--- src/rtl/apb_arb_pkg.sv ---
// Shared types and helpers for the APB request arbiter.
package apb_arb_pkg;

    typedef enum logic [1:0] {
        IDLE  = 2'd0,
        ISSUE = 2'd1,
        WAIT  = 2'd2,
        DONE  = 2'd3
    } arb_state_e;

    // Width of a requester index; never narrower than one bit.
    function automatic int grant_w(input int n);
        return (n <= 2) ? 1 : $clog2(n);
    endfunction

    localparam int N_REQ_DEFAULT = 4;
    localparam int GRANT_W_DEFAULT = grant_w(N_REQ_DEFAULT);

endpackage

--- src/rtl/rr_picker.sv ---
// Combinational round-robin picker: rotate the request vector so the search
// starts just above the last grant, take the lowest set bit, rotate back.
module rr_picker
    import apb_arb_pkg::*;
#(
    parameter int N_REQ = 4,
    parameter int GW    = grant_w(N_REQ)
)
(
    input  logic [N_REQ-1:0] i_req,
    input  logic [GW-1:0]    i_last,
    output logic [GW-1:0]    o_win,
    output logic             o_valid
);

    localparam logic [GW-1:0] LAST_IDX = GW'(N_REQ - 1);
    localparam logic [GW:0]   N_WIDE   = (GW + 1)'(N_REQ);

    logic [GW-1:0]      w_start;
    logic [2*N_REQ-1:0] w_dbl;
    logic [N_REQ-1:0]   w_rot;
    logic [GW-1:0]      w_idx;
    logic               w_found;
    logic [GW:0]        w_sum;

    // Rotate, priority-encode from bit 0 of the rotated vector, un-rotate.
    always_comb begin
        w_start = (i_last == LAST_IDX) ? '0 : i_last + 1'b1;
        w_dbl   = {i_req, i_req};
        w_rot   = N_REQ'(w_dbl >> w_start);
        w_idx   = '0;
        w_found = 1'b0;
        for (int i = 0; i < N_REQ; i++) begin
            if (!w_found && w_rot[i]) begin
                w_idx   = GW'(i);
                w_found = 1'b1;
            end
        end
        w_sum   = {1'b0, w_start} + {1'b0, w_idx};
        o_win   = (w_sum >= N_WIDE) ? GW'(w_sum - N_WIDE) : GW'(w_sum);
        o_valid = |i_req;
    end

endmodule

--- src/rtl/apb_req_arbiter.sv ---
// Round-robin arbiter sharing one APB master request port among N_REQ
// requesters. The winner's request is latched, a one-cycle transfer pulse is
// issued, and the requester gets a one-cycle ack once the master reports ready.
//
// state | meaning
// IDLE  | waiting for any request; winner latched on leaving
// ISSUE | transfer pulse to the master
// WAIT  | holding latched request until ready; rdata captured on ready
// DONE  | ack pulse to the granted requester
module apb_req_arbiter
    import apb_arb_pkg::*;
#(
    parameter int N_REQ = 4,
    parameter int AW    = 32,
    parameter int DW    = 32
)
(
    input  logic                       PCLK,
    input  logic                       PRESET,
    input  logic [N_REQ-1:0]           req_i,
    input  logic [N_REQ-1:0]           req_write_i,
    input  logic [N_REQ*AW-1:0]        req_addr_i,
    input  logic [N_REQ*DW-1:0]        req_wdata_i,
    output logic [N_REQ-1:0]           ack_o,
    output logic [DW-1:0]              rdata_o,
    output logic                       busy_o,
    output logic [$clog2(N_REQ)-1:0]   grant_id_o,
    output logic                       transfer,
    output logic                       write,
    output logic [AW-1:0]              addr,
    output logic [DW-1:0]              wdata,
    input  logic                       ready,
    input  logic [DW-1:0]              rdata
);

    localparam int GW = grant_w(N_REQ);

    arb_state_e     r_state;
    arb_state_e     w_next;
    logic [GW-1:0]  r_grant;
    logic [GW-1:0]  r_last;
    logic           r_write;
    logic [AW-1:0]  r_addr;
    logic [DW-1:0]  r_wdata;
    logic [DW-1:0]  r_rdata;

    logic [GW-1:0]  w_win;
    logic           w_valid;
    logic           w_sel_write;
    logic [AW-1:0]  w_sel_addr;
    logic [DW-1:0]  w_sel_wdata;

    rr_picker #(
        .N_REQ (N_REQ),
        .GW    (GW)
    ) u_picker (
        .i_req   (req_i),
        .i_last  (r_last),
        .o_win   (w_win),
        .o_valid (w_valid)
    );

    // Mux the winning requester's command fields.
    always_comb begin
        w_sel_write = 1'b0;
        w_sel_addr  = '0;
        w_sel_wdata = '0;
        for (int k = 0; k < N_REQ; k++) begin
            if (w_win == GW'(k)) begin
                w_sel_write = req_write_i[k];
                w_sel_addr  = req_addr_i[k*AW +: AW];
                w_sel_wdata = req_wdata_i[k*DW +: DW];
            end
        end
    end

    // State register.
    always_ff @(posedge PCLK or posedge PRESET) begin
        if (PRESET) begin
            r_state <= IDLE;
        end else begin
            r_state <= w_next;
        end
    end

    // Next-state logic; ready only matters in WAIT.
    always_comb begin
        w_next = r_state;
        case (r_state)
            IDLE:    if (w_valid) w_next = ISSUE;
            ISSUE:   w_next = WAIT;
            WAIT:    if (ready) w_next = DONE;
            DONE:    w_next = IDLE;
            default: w_next = IDLE;
        endcase
    end

    // Output decode from the current state.
    always_comb begin
        transfer = (r_state == ISSUE);
        busy_o   = (r_state != IDLE);
        ack_o    = '0;
        for (int k = 0; k < N_REQ; k++) begin
            ack_o[k] = (r_state == DONE) && (r_grant == GW'(k));
        end
    end

    // Request latch on grant, response capture on ready.
    always_ff @(posedge PCLK or posedge PRESET) begin
        if (PRESET) begin
            r_grant <= '0;
            r_last  <= GW'(N_REQ - 1);
            r_write <= 1'b0;
            r_addr  <= '0;
            r_wdata <= '0;
            r_rdata <= '0;
        end else begin
            if (r_state == IDLE && w_valid) begin
                r_grant <= w_win;
                r_write <= w_sel_write;
                r_addr  <= w_sel_addr;
                r_wdata <= w_sel_wdata;
            end
            if (r_state == WAIT && ready) begin
                r_rdata <= rdata;
                r_last  <= r_grant;
            end
        end
    end

    assign write      = r_write;
    assign addr       = r_addr;
    assign wdata      = r_wdata;
    assign rdata_o    = r_rdata;
    assign grant_id_o = $clog2(N_REQ)'(r_grant);

endmodule

--- config.mk ---
export PLATFORM = ihp-sg13g2
export DESIGN_NAME = apb_req_arbiter
export DESIGN_NICKNAME = d
export VERILOG_FILES = /design/src/rtl/apb_arb_pkg.sv /design/src/rtl/rr_picker.sv /design/src/rtl/apb_req_arbiter.sv
export SDC_FILE = /design/constraint.sdc
export NUM_CORES = 1
export LEC_CHECK = 0
export BUFFER_PORTS_ARGS = -buffer_cell sg13g2_buf_2
export CAP_MARGIN = 20
export CELL_PAD_IN_SITES_DETAIL_PLACEMENT = 0
export CELL_PAD_IN_SITES_GLOBAL_PLACEMENT = 1
export CORE_ASPECT_RATIO = 0.7
export CORE_MARGIN = 22
export CORE_UTILIZATION = 35
export CTS_CLUSTER_SIZE = 5
export DETAILED_ROUTE_END_ITERATION = 10
export HOLD_SLACK_MARGIN = 0.08
export PLACE_DENSITY = 0.8
export RECOVER_POWER = 25
export SLEW_MARGIN = 0
export SYNTH_ARGS = -nofsm -noshare
export SYNTH_HDL_FRONTEND = slang
export SYNTH_SLANG_ARGS = --single-unit
--- constraint.sdc ---
create_clock -name PCLK -period 3.5 [get_ports PCLK]
set_input_delay 0.875 -clock PCLK [delete_from_list [all_inputs] [get_ports PCLK]]
set_output_delay 0.875 -clock PCLK [all_outputs]
set_load 0.02 [all_outputs]
==> summary.md, run 1 <==
| Metric | Value |
|---|---|
| Most frequent cells in the layout | buf_2 (394), buf_1 (124), inv_1 (104) |
| RR Endpoint | addr[9] |
| Worst path required time | 3680 ps |
| Register area share after synthesis | 43.8% |
| Worst Setup SP | req_i[1] |
| Pre-antenna DRT Iters | 5 |
| CTS tree | built |
| CP Max Fanout | 8 |
| Synth cell types | 29 |
| Core area | 31,900 um2 |
| Final GP Congestion | 0.646 |
| GRT overflow | 0 |
| DRC Markers | 0 |
| Post_cts resized | 0 |
| Final ANT Viol Nets | 0 |
| WS Path Type | input pin to flip-flop |
| RSZ-0062 raised after global routing | false |
| IO Count | 404 |
| Vias per inst | 5.84 |
| Clock Skews | 7.74 ps |
| Synth warn | 1 |
| Crit path largest cell delay | 610 ps |
| Pin count of the biggest net entering global routing | 17 |
| Crit path top cell by count | buf_1 |
| Post-Syn Nets | 974 |
| Crit path time final | 2430 ps |
| Syn Std Cell Area | 11,500 um2 |
| Min-Delay Path Class | flip-flop to flip-flop |
| Clock slew at reported path FFs | 30 ps |
| Commonest non-fill, non-tap cell in the layout | buf_2 |
| TritonCTS Sinks | 103 |
| Share of cells above drive strength 1 | 36.4% |
| Layout area overhead | 34.4% |
| Fin crit share | 69.5% |
| Peak Freq | 411 MHz |
| Initial Util | 36.1% |
| FF-to-FF Start | r_last[0] |
| Top-area cell type share of the netlist area | 43.8% |
| R2R depth | 8 |
| Bufs on Longest Clock Path | 2 |
| Die width | 261 um |
| Num CTS Buffers | 17 |
| DR WL/cell | 33.7 um |
| Core Util, Final | 48.5% |
| Final wirelength | 38,600 um |
| Outcome | finished with violations |
| CP Capture Type | flip-flop |
| Fill cells | 1,910 |
| Failing checks | fanout limit |
| Reported max-cap violation count | 0 |
| Pins Over Slew Limit | 0 |
| Finish-stage setup viols | 0 |
| Die H | 196 um |
| Die area | 51,100 um2 |
| Initial antenna violation count | 0 |
| Max-slew headroom | 70.4% |
| Leak | 1130 nW |
| Global-route usage over all layers | 9.79% |
| Setup ws final | 1070 ps |
| Critical path endpoint | addr[9] |
| Global-route wire length before repair | 56,000 um |
| DP HPWL | 33,400 um |
| H-tree levels | 4 |
| Clk root buf | buf_8 |
| Maximum VDD drop | 3.56 mV |
| Reg2Reg Setup Slack | 1510 ps |
| Vias in the first global route | 7,466 |
| Setup WS pre-CTS | 728 ps |
| DR iter-0 viols | 369 |
| Flops & latches, synth | 103 |
| Dominant cell type by area after synthesis | dfrbpq_1 |
| Cells after synthesis | 675 |
| Endpoints failing hold | 0 |
| TAP cells | 0 |
| Hold_buf cts | 0 |
| Nets | 1,438 |
| Fin Setup TNS | 0 ps |
| Row count | 39 |
| # port buffers | 403 |
| Max-fanout violation count | 1 |
| CP max-delay cell | nand4_1 |
| Worst Tran Pin Value | 742 ps |
| Leading post-synthesis cells by cell area | dfrbpq_1 (44%), a22oi_1 (8.1%), a221oi_1 (5.9%) |
| N_diodes | 0 |
| Syn_area_per_cell | 17.1 um2 |
| Setup Buffers After CTS | 0 |
| Startpoint types | input pin |
| Arrival time worst endpoint | 2610 ps |
| Vias post-DR | 6,688 |
| Cell chain of the critical path | buf_2 > buf_1 > nor2b_1 > nand2_1 > nand4_1 > buf_1 > buf_1 > a221oi_1 > a22oi_1 |
| Clock Latency Late Sink | 300 ps |
| Power Dens Cells | 408 nW/um2 |
==> per-layer routing <==
metal	vias up	share of wire, %	global-route usage, %	wire length, um
Metal1	3464	-	-	-
Metal3	98	50	17.8	19400
Metal5	-	0.20	0.0670	77
Metal2	3124	48	21.6	18600
Metal4	2	1.5	0	596
==> layout make-up <==
class,instances,area (um2),share of cell area (%)
Multi-Input combinational cell,403,4630,29.9
Sequential cell,103,5050,32.6
Timing Repair Buffer,519,4490,29.0
Clock inverter,9,49.0,0.316
Inverter,95,517,3.34
Clock buffer,17,749,4.84
==> critical path: cells and delay by family <==
kind / cells / cell delay (ps)
and+or+nand+nor: 3 / 770
buffers and inverters: 4 / 690
AOI/OAI and AO/OA: 2 / 280
==> worst min-delay path by stage <==
stage / cells after the start / slack, ps / from / to
after floorplan: 1 / 290 / r_state[1] / r_state[1]
after global placement: 2 / 270 / r_last[0] / r_last[0]
after detailed placement: 2 / 280 / r_last[1] / r_last[1]
after CTS: 2 / 290 / r_last[1] / r_last[1]
after global routing: 2 / 300 / r_last[0] / r_last[0]
final: 2 / 280 / r_last[1] / r_last[1]
==> report_power, final <==
| group | internal [mW] | total [mW] | switching (mW) |
|---|---|---|---|
| Sequential | 2.42 | 2.62 | 0.200 |
| Combinational | 1.07 | 2.63 | 1.56 |
| Clock | 0.692 | 1.05 | 0.360 |
| Total | 4.19 | 6.31 | 2.12 |
==> cells by family (layout without fill, tap and decap cells) <==
family                    after synthesis  in the layout  synth area share, %
muxes                                  32             32                 5.04
buffers and inverters                 169            640                 16.0
and+or+nand+nor                        91             91                 8.71
xor gates and xnor gates                2              2                0.252
DFF                                   103            103                 43.8
AOI/OAI and AO/OA                     278            278                 26.2
==> cell usage after synthesis (all sizes together) <==
| library cell | count |
|---|---|
| or2 | 3 |
| o21ai | 54 |
| nor2 | 8 |
| nor3 | 3 |
| a221oi | 47 |
| a21o | 23 |
| nand3b | 3 |
| or3 | 1 |
| mux2 | 32 |
| and3 | 46 |
| nand2b | 4 |
| a21oi | 68 |
| nor2b | 8 |
| nand4 | 2 |
| xor2 | 2 |
| buf | 74 |
| dfrbpq | 103 |
| nor4 | 1 |
| inv | 95 |
| nand2 | 7 |
| nand3 | 5 |
| a22oi | 86 |
==> per-stage QoR <==
stage	hold WS [ps]	power, mW	std cells	instance area (um2)
floorplan	287	4.56	675	11500
global placement	271	5.25	1120	14700
detailed placement	278	5.29	1120	14700
CTS	286	6.35	1146	15500
global route	303	6.66	1146	15500
finish	284	6.31	1146	15500
==> sequential cells by signal (all words and copies together) (netlist names) <==
signal / flops
addr: 32
grant_id_o: 2
r_last: 2
r_state: 2
rdata_o: 32
wdata: 32
write: 1
No activity file was read; power rests on OpenSTA's default activity.
==> inputs of run 2 (changes only) <==
==> constraint.sdc (replaced) <==
create_clock -name PCLK -period 2.4 [get_ports PCLK]
set_input_delay 0.6 -clock PCLK [delete_from_list [all_inputs] [get_ports PCLK]]
set_output_delay 0.6 -clock PCLK [all_outputs]
set_load 0.02 [all_outputs]
==> run 2 against run 1 <==
- flip-flop and latch count is the same
- setup slack got worse by 510 ps
- hold slack improved by 13 ps
- total power rose by 51%
- largest cell class unchanged
- critical path depth rose by 1
- cell area is 2.2% higher
- the run still ends with fanout limit unresolved
- combinational power grew 57%
- core utilization rose by 1.0 points
- critical path type unchanged
- clock skew fell by 5.6 ps
- register-to-register slack worse by 910 ps
- non-clock buffer count up 20
- global-route usage up 0.29 points
- critical endpoint is now addr[0]
==> summary.md, run 2 (same netlist as run 1, synthesis figures left out) <==
| Metric | Value |
|---|---|
| Internal | 6.31 mW (+51%) |
| Layout area overhead | 37.3% |
| Seq pwr share | 40.5% (-1.0 points) |
| Final ANT Viol Nets | 0 (unchanged) |
| Global-route wire length before repair | 57,400 um (+2.6%) |
| Maximum VDD drop | 6.02 mV (+69%) |
| Worst path required time | 2570 ps (-1110 ps) |
| Row count | 39 (unchanged) |
| Switching Share | 33.6% (about the same) |
| Net Switching | 3.19 mW (+51%) |
| Reported max-cap violation count | 0 (unchanged) |
| H-tree levels | 4 (unchanged) |
| WS Path Type | input pin to flip-flop |
| Commonest non-fill, non-tap cell in the layout | buf_2 |
| Worst Tran Pin Value | 429 ps (-312 ps) |
| Vias in the first global route | 7,432 (-0.46%) |
| DRC Markers | 0 (unchanged) |
| Max-fanout violation count | 1 (unchanged) |
| GRT overflow | 0 (unchanged) |
| Cell chain of the critical path | buf_2 > buf_1 > nor2_2 > nand4_1 > nand4_1 > buf_4 > buf_1 > buf_1 > a221oi_1 > a22oi_1 |
| Die area | 51,100 um2 (unchanged) |
| Finish-stage setup viols | 0 (unchanged) |
| RSZ-0062 raised after global routing | false |
| Initial Util | 36.1% (unchanged) |
| DR WL/cell | 34.5 um (+2.4%) |
| Endpoints failing hold | 0 (unchanged) |
| Clock Skews | 2.10 ps (-5.64 ps) |
| Most frequent cells in the layout | buf_2 (422), buf_1 (107), inv_1 (104) |
| Setup Buffers After CTS | 0 (unchanged) |
| CTS tree | built |
| Vias per inst | 5.81 (-0.38%) |
| Clk root buf | buf_8 |
| Nets | 1,458 (+1.4%) |
| Startpoint types | input pin |
| Clock Latency Late Sink | 300 ps (about the same) |
| Initial antenna violation count | 0 (unchanged) |
| Clock slew at reported path FFs | 30 ps (about the same) |
| Crit path largest cell delay | 220 ps (-390 ps) |
| Crit path time final | 1840 ps |
| # port buffers | 403 (unchanged) |
| Bufs on Longest Clock Path | 2 (unchanged) |
| Peak Freq | 542 MHz |
| Power Dens Cells | 601 nW/um2 (+47%) |
| Core area | 31,900 um2 (unchanged) |
| CP Capture Type | flip-flop |
| Pre-antenna DRT Iters | 4 (-1) |
| TAP cells | 0 (unchanged) |
| Leak | 1110 nW (-1.5%) |
| Tot Pwr | 9.51 mW (+51%) |
| Hold_sp | addr[5] |
| FF-to-FF Start | r_last[1] |
| Outcome | finished with violations |
| Share of cells above drive strength 1 | 38.9% (+2.5 points) |
| Hold_buf cts | 0 (unchanged) |
| Vias post-DR | 6,779 (+1.4%) |
| Min-Delay Path Class | flip-flop to flip-flop |
| Pin count of the biggest net entering global routing | 17 (unchanged) |
| Final wirelength | 40,300 um (+4.2%) |
| Post_cts resized | 0 (unchanged) |
| Worst Setup SP | req_i[3] |
| Num CTS Buffers | 17 (unchanged) |
| Combinational share of power | 43.3% (+1.5 points) |
| DP HPWL | 34,600 um (+3.8%) |
| Pins Over Slew Limit | 0 (unchanged) |
| Arrival time worst endpoint | 2010 ps (-600 ps) |
| Die width | 261 um (unchanged) |
| Fin Setup TNS | 0 ps (unchanged) |
| CP max-delay cell | nand4_1 |
| Final GP Congestion | 0.661 (+2.3%) |
| Fill cells | 1,926 (+0.84%) |
| CP Max Fanout | 8 (unchanged) |
| Global-route usage over all layers | 10.1% (+0.29 points) |
| N_diodes | 0 (unchanged) |
| TritonCTS Sinks | 103 (unchanged) |
| IO Count | 404 (unchanged) |
| Crit path top cell by count | buf_1 |
| Reg2Reg Setup Slack | 600 ps (-910 ps) |
| Die H | 196 um (unchanged) |
| Failing checks | fanout limit |
| Fin crit share | 76.9% |
| DR iter-0 viols | 299 (-19%) |
| Max-slew headroom | 82.9% (+12 points) |
| Clock power share | 16.2% (-0.5 points) |
## run 2: stage by stage
step / instances / util (%) / setup WS [ps] / hold slack (ps) / instance area [um2]
after CTS: 1166 / 49.6 / 580 / 297 / 15800
final: 1166 / 49.6 / 555 / 297 / 15800
after floorplan: 675 / - / 691 / 287 / 11500
after detailed placement: 1140 / 47.1 / 262 / 287 / 15000
after global routing: 1166 / 49.6 / 414 / 305 / 15800
after global placement: 1140 / 47.1 / 256 / 284 / 15000
## run 2: layout make-up
type / instances / area [um2] / area share [%]
inverter: 95 / 517 / 3.27
sequential: 103 / 5050 / 31.9
timing repair buffer: 539 / 4820 / 30.5
clock buffer: 17 / 749 / 4.74
multi-input combinational: 403 / 4630 / 29.3
clock inverter: 9 / 49.0 / 0.310
## run 2: worst max-delay path: cells and delay by family
family,cells,cell delay (ps)
AOI/OAI and AO/OA,2,290
buffers and inverters,5,760
and+or+nand+nor,3,350
## run 2: final timing paths
check                        endpoint  depth (start not counted)
setup / recovery              addr[0]                         10
hold / removal                addr[5]                          2
setup reg to reg              addr[0]                          9
hold reg to reg               addr[5]                          2
max in group asynchronous    addr[12]                          4
min in group asynchronous  rdata_o[9]                          2
## run 2: power by group through the flow
stage,Combinational [mW],Sequential [mW],Clock [mW]
after CTS,4.11,3.85,1.57
final,4.12,3.85,1.54
after floorplan,2.39,4.25,0
after detailed placement,4.11,3.86,0
after global placement,4.07,3.84,0
after global routing,4.47,3.92,1.63
## run 2: per-layer routing
metal / wire (um) / global-route usage, % / share of wire [%] / up-vias
Metal5: 2 / 0 / 0.0050 / -
Metal4: 375 / 0 / 0.93 / 2
Metal3: 19900 / 18.2 / 49 / 95
Metal2: 20000 / 22.4 / 50 / 3173
Metal1: - / - / - / 3509
==> inputs of run 3 (changes only) <==
--- a/config.mk
+++ b/config.mk
@@ -5,17 +5,18 @@
 export SDC_FILE = /design/constraint.sdc
 export NUM_CORES = 1
 export LEC_CHECK = 0
+export ABC_AREA = 1
 export BUFFER_PORTS_ARGS = -buffer_cell sg13g2_buf_2
 export CAP_MARGIN = 20
 export CELL_PAD_IN_SITES_DETAIL_PLACEMENT = 0
 export CELL_PAD_IN_SITES_GLOBAL_PLACEMENT = 1
 export CORE_ASPECT_RATIO = 0.7
 export CORE_MARGIN = 22
-export CORE_UTILIZATION = 35
+export CORE_UTILIZATION = 32
 export CTS_CLUSTER_SIZE = 5
 export DETAILED_ROUTE_END_ITERATION = 10
 export HOLD_SLACK_MARGIN = 0.08
-export PLACE_DENSITY = 0.8
+export PLACE_DENSITY = 0.76
 export RECOVER_POWER = 25
 export SLEW_MARGIN = 0
 export SYNTH_ARGS = -nofsm -noshare
==> constraint.sdc (replaced) <==
create_clock -name PCLK -period 1.5 [get_ports PCLK]
set_input_delay 0.375 -clock PCLK [delete_from_list [all_inputs] [get_ports PCLK]]
set_output_delay 0.375 -clock PCLK [all_outputs]
set_load 0.02 [all_outputs]
==> run 3 against run 2 <==
- the run ends with fanout limit, setup timing unresolved
- cell area is 26% higher
- routed wire length is 9.8% higher
- global-route usage is 0.72 points lower
- count of clock-buffer cells in the layout stayed put
- critical endpoint is now wdata[21]
==> summary.md, run 3 <==
| Metric | Value |
|---|---|
| Final ANT Viol Nets | 0 (unchanged) |
| Mux contribution to synthesized area | 4.52% (-0.52 points) |
| Worst Tran Pin Value | 265 ps (-164 ps) |
| Nets | 1,766 (+21%) |
| Hold Path Stages | 2 (unchanged) |
| Metal2 wire length | 22,600 um (+13%) |
| Final wirelength | 44,200 um (+9.8%) |
| N_diodes | 0 (unchanged) |
| DP HPWL | 37,300 um (+7.8%) |
| Outcome | finished with violations |
| Synth warn | 1 (unchanged) |
| Row count | 44 (+13%) |
| Pin count of the biggest net entering global routing | 17 (unchanged) |
| Post-Syn Nets | 1,229 (+26%) |
| Main flop type after synthesis | dfrbpq_1 |
| DR iter-0 viols | 285 (-4.7%) |
| Pins Over Slew Limit | 0 (unchanged) |
| Reported max-cap violation count | 0 (unchanged) |
| Main combinational cell family by area after synthesis | simple AND/OR/NAND/NOR gates |
| Leading post-synthesis cells by cell area | dfrbpq_1 (39%), nor2b_1 (12%), nand2_1 (9.0%) |
| Syn_area_per_cell | 13.8 um2 (-19%) |
| Clock Latency Late Sink | 300 ps (about the same) |
| # port buffers | 403 (unchanged) |
| Crit path top cell by count | nand2_2 |
| Post-synthesis simple-gate area fraction | 47.5% (+39 points) |
| Share of cells above drive strength 1 | 50.4% (+11 points) |
| Vias per inst | 5.20 (-11%) |
| H-tree levels | 4 (unchanged) |
| Die area | 60,000 um2 (+17%) |
| Fill cells | 2,407 (+25%) |
| Failing checks | fanout limit, setup timing |
| Clock slew at reported path FFs | 30 ps (about the same) |
| R2R depth | 16 (+7) |
| Die H | 212 um (+8.1%) |
| Worst path top cell family by delay | simple AND/OR/NAND/NOR gates |
| Arrival time worst endpoint | 1850 ps (-160 ps) |
| DRC Markers | 0 (unchanged) |
| Vias in the first global route | 8,403 (+13%) |
| Finish-stage setup viols | 65 (+65) |
| Metal3 WL | 21,000 um (+5.5%) |
| Area fraction in compound gates after synthesis | 0.283% (-26 points) |
| Initial antenna violation count | 0 (unchanged) |
| Crit. path cell count | 16 (+6) |
| Top-area cell type share of the netlist area | 39.3% (-4.5 points) |
| Max-slew headroom | 89.4% (+6.5 points) |
| Register area share after synthesis | 39.3% (-4.5 points) |
| Worst path required time | 1680 ps (-890 ps) |
| Area of the multi-input gates | 7380 um2 (+59%) |
| Fin crit share | 111% |
| TAP cells | 0 (unchanged) |
| WS Path Type | flip-flop to flip-flop |
| Peak Freq | 601 MHz |
| Die width | 283 um (+8.7%) |
| CP Capture Type | flip-flop |
| Most common cell in the netlist | nor2b_1 |
| Global-route wire length before repair | 63,000 um (+9.6%) |
| Bufs and invs on worst path | 4 (-1) |
| Core Util, Final | 50.2% (+0.69 points) |
| Startpoint types | flip-flop |
| Setup ws final | -165 ps (-720 ps) |
| Core area | 39,800 um2 (+25%) |
| Crit path time final | 1660 ps |
| Synth cell types | 25 (-14%) |
| GRT overflow | 0 (unchanged) |
| Num CTS Buffers | 17 (unchanged) |
| Metal4 Wirelength | 584 um (+56%) |
| Reg area | 5050 um2 (about the same) |
| Global-route usage over all layers | 9.35% (-0.72 points) |
| Cell chain of the critical path | xnor2_1 > buf_1 > nand2_2 > nand2_2 > nor2_2 > nand2_2 > xnor2_1 > buf_2 > nand2_2 > buf_8 > buf_4 > nor2b_1 > nor2_1 > nand2_1 > nor2_1 > nor2b_1 |
| CP max-delay cell | dfrbpq_2 |
| Post-synth top cells | nor2b_1 (172), nand2_1 (159), nor2_1 (137) |
| DR WL/cell | 30.0 um (-13%) |
| RSZ-0062 raised after global routing | true |
| Clock Skews | 4.29 ps (+2.19 ps) |
| CTS tree | built |
| Xor/xnor share of the synthesized area | 0.339% (+0.087 points) |
| Max-fanout violation count | 1 (unchanged) |
| IO Count | 404 (unchanged) |
| Layout area overhead | 55.6% |
| Vias post-DR | 7,665 (+13%) |
| Crit path largest cell delay | 200 ps (-20 ps) |
| Syn Std Cell Area | 12,800 um2 (+11%) |
| Flops & latches, synth | 103 (unchanged) |
| Pre-antenna DRT Iters | 4 (unchanged) |
| Dominant cell type by area after synthesis | dfrbpq_1 |
| Min-Delay Path Class | input pin to flip-flop |
| Endpoints failing hold | 0 (unchanged) |
| Bufs on Longest Clock Path | 2 (unchanged) |
| Initial Util | 32.3% (-3.8 points) |
| Final GP Congestion | 0.641 (-2.9%) |
| Cells after synthesis | 930 (+38%) |
| TritonCTS Sinks | 103 (unchanged) |
| CP Max Fanout | 7 (-1) |
| Clk root buf | buf_8 |
| Most frequent cells in the layout | buf_2 (441), nand2_1 (120), nor2b_1 (117) |
| Commonest non-fill, non-tap cell in the layout | buf_2 |
[run 3: changes by cell type after synthesis, moves of 61 or more]
| cell | change |
|---|---|
| nand4_1 | +63 |
| nor2b_1 | +165 |
| nor2_1 | +132 |
| a21oi_1 | -66 |
| nand2_1 | +153 |
| inv_1 | -86 |
| nand2b_1 | +61 |
| a22oi_1 | -86 |
| nand3_1 | +65 |
[run 3: final timing paths]
| check | startpoint | endpoint | slack (ps) |
|---|---|---|---|
| worst max-delay path | r_last[0] | wdata[21] | -160 |
| worst min-delay path | rdata[30] | rdata_o[30] | 270 |
| worst max register to register | r_last[0] | wdata[21] | -160 |
| worst min register to register | rdata_o[26] | rdata_o[26] | 320 |
| max in group asynchronous | PRESET | rdata_o[6] | 470 |
| min in group asynchronous | PRESET | r_state[0] | 610 |
[run 3: kinds of logic after synthesis]
family	after synthesis
buffers and inverters	82
AND/OR/NAND/NOR	706
flip-flops	103
AO/OA/AOI/OAI	4
XOR/XNOR	3
multiplexers	32
[run 3: layer usage]
layer   part of all wire, %  track usage, %
Metal2                   51            21.2
Metal3                   48            16.6
Metal4                  1.3               0
Metal5                0.016               0
[run 3: area by class of cell]
class / instances / share of cell area (%)
sequential: 103 / 25.3
timing repair buffer: 589 / 33.3
clock buffer: 17 / 3.75
multi-input combinational: 745 / 36.9
inverter: 11 / 0.509
clock inverter: 9 / 0.245
[run 3: what timing repair did]
action,4_1_cts,5_1_grt
hold buffers,0,0
endpoints found under the setup margin,67,66
gates resized for setup,80,168
setup buffers,13,8
pin swaps,53,79
[run 3: stage by stage]
| step | hold slack [ps] | setup TNS [ps] | instance area, um2 | setup slack (ps) | std cells |
|---|---|---|---|---|---|
| 2_1_floorplan | 295 | 0 | 12800 | 4.28 | 930 |
| 3_5_place_dp | 309 | -22990 | 17600 | -417 | 1429 |
| 4_1_cts | 233 | -6860 | 19000 | -153 | 1467 |
| 6_report | 268 | -7920 | 20000 | -165 | 1474 |
| 3_3_place_gp | 309 | -21380 | 17600 | -370 | 1429 |
| 5_1_grt | 230 | -17060 | 20000 | -310 | 1474 |
Power of run 3 is not shown: default switching activity piles up to over one toggle a cycle in this logic, so the estimate is an artifact.
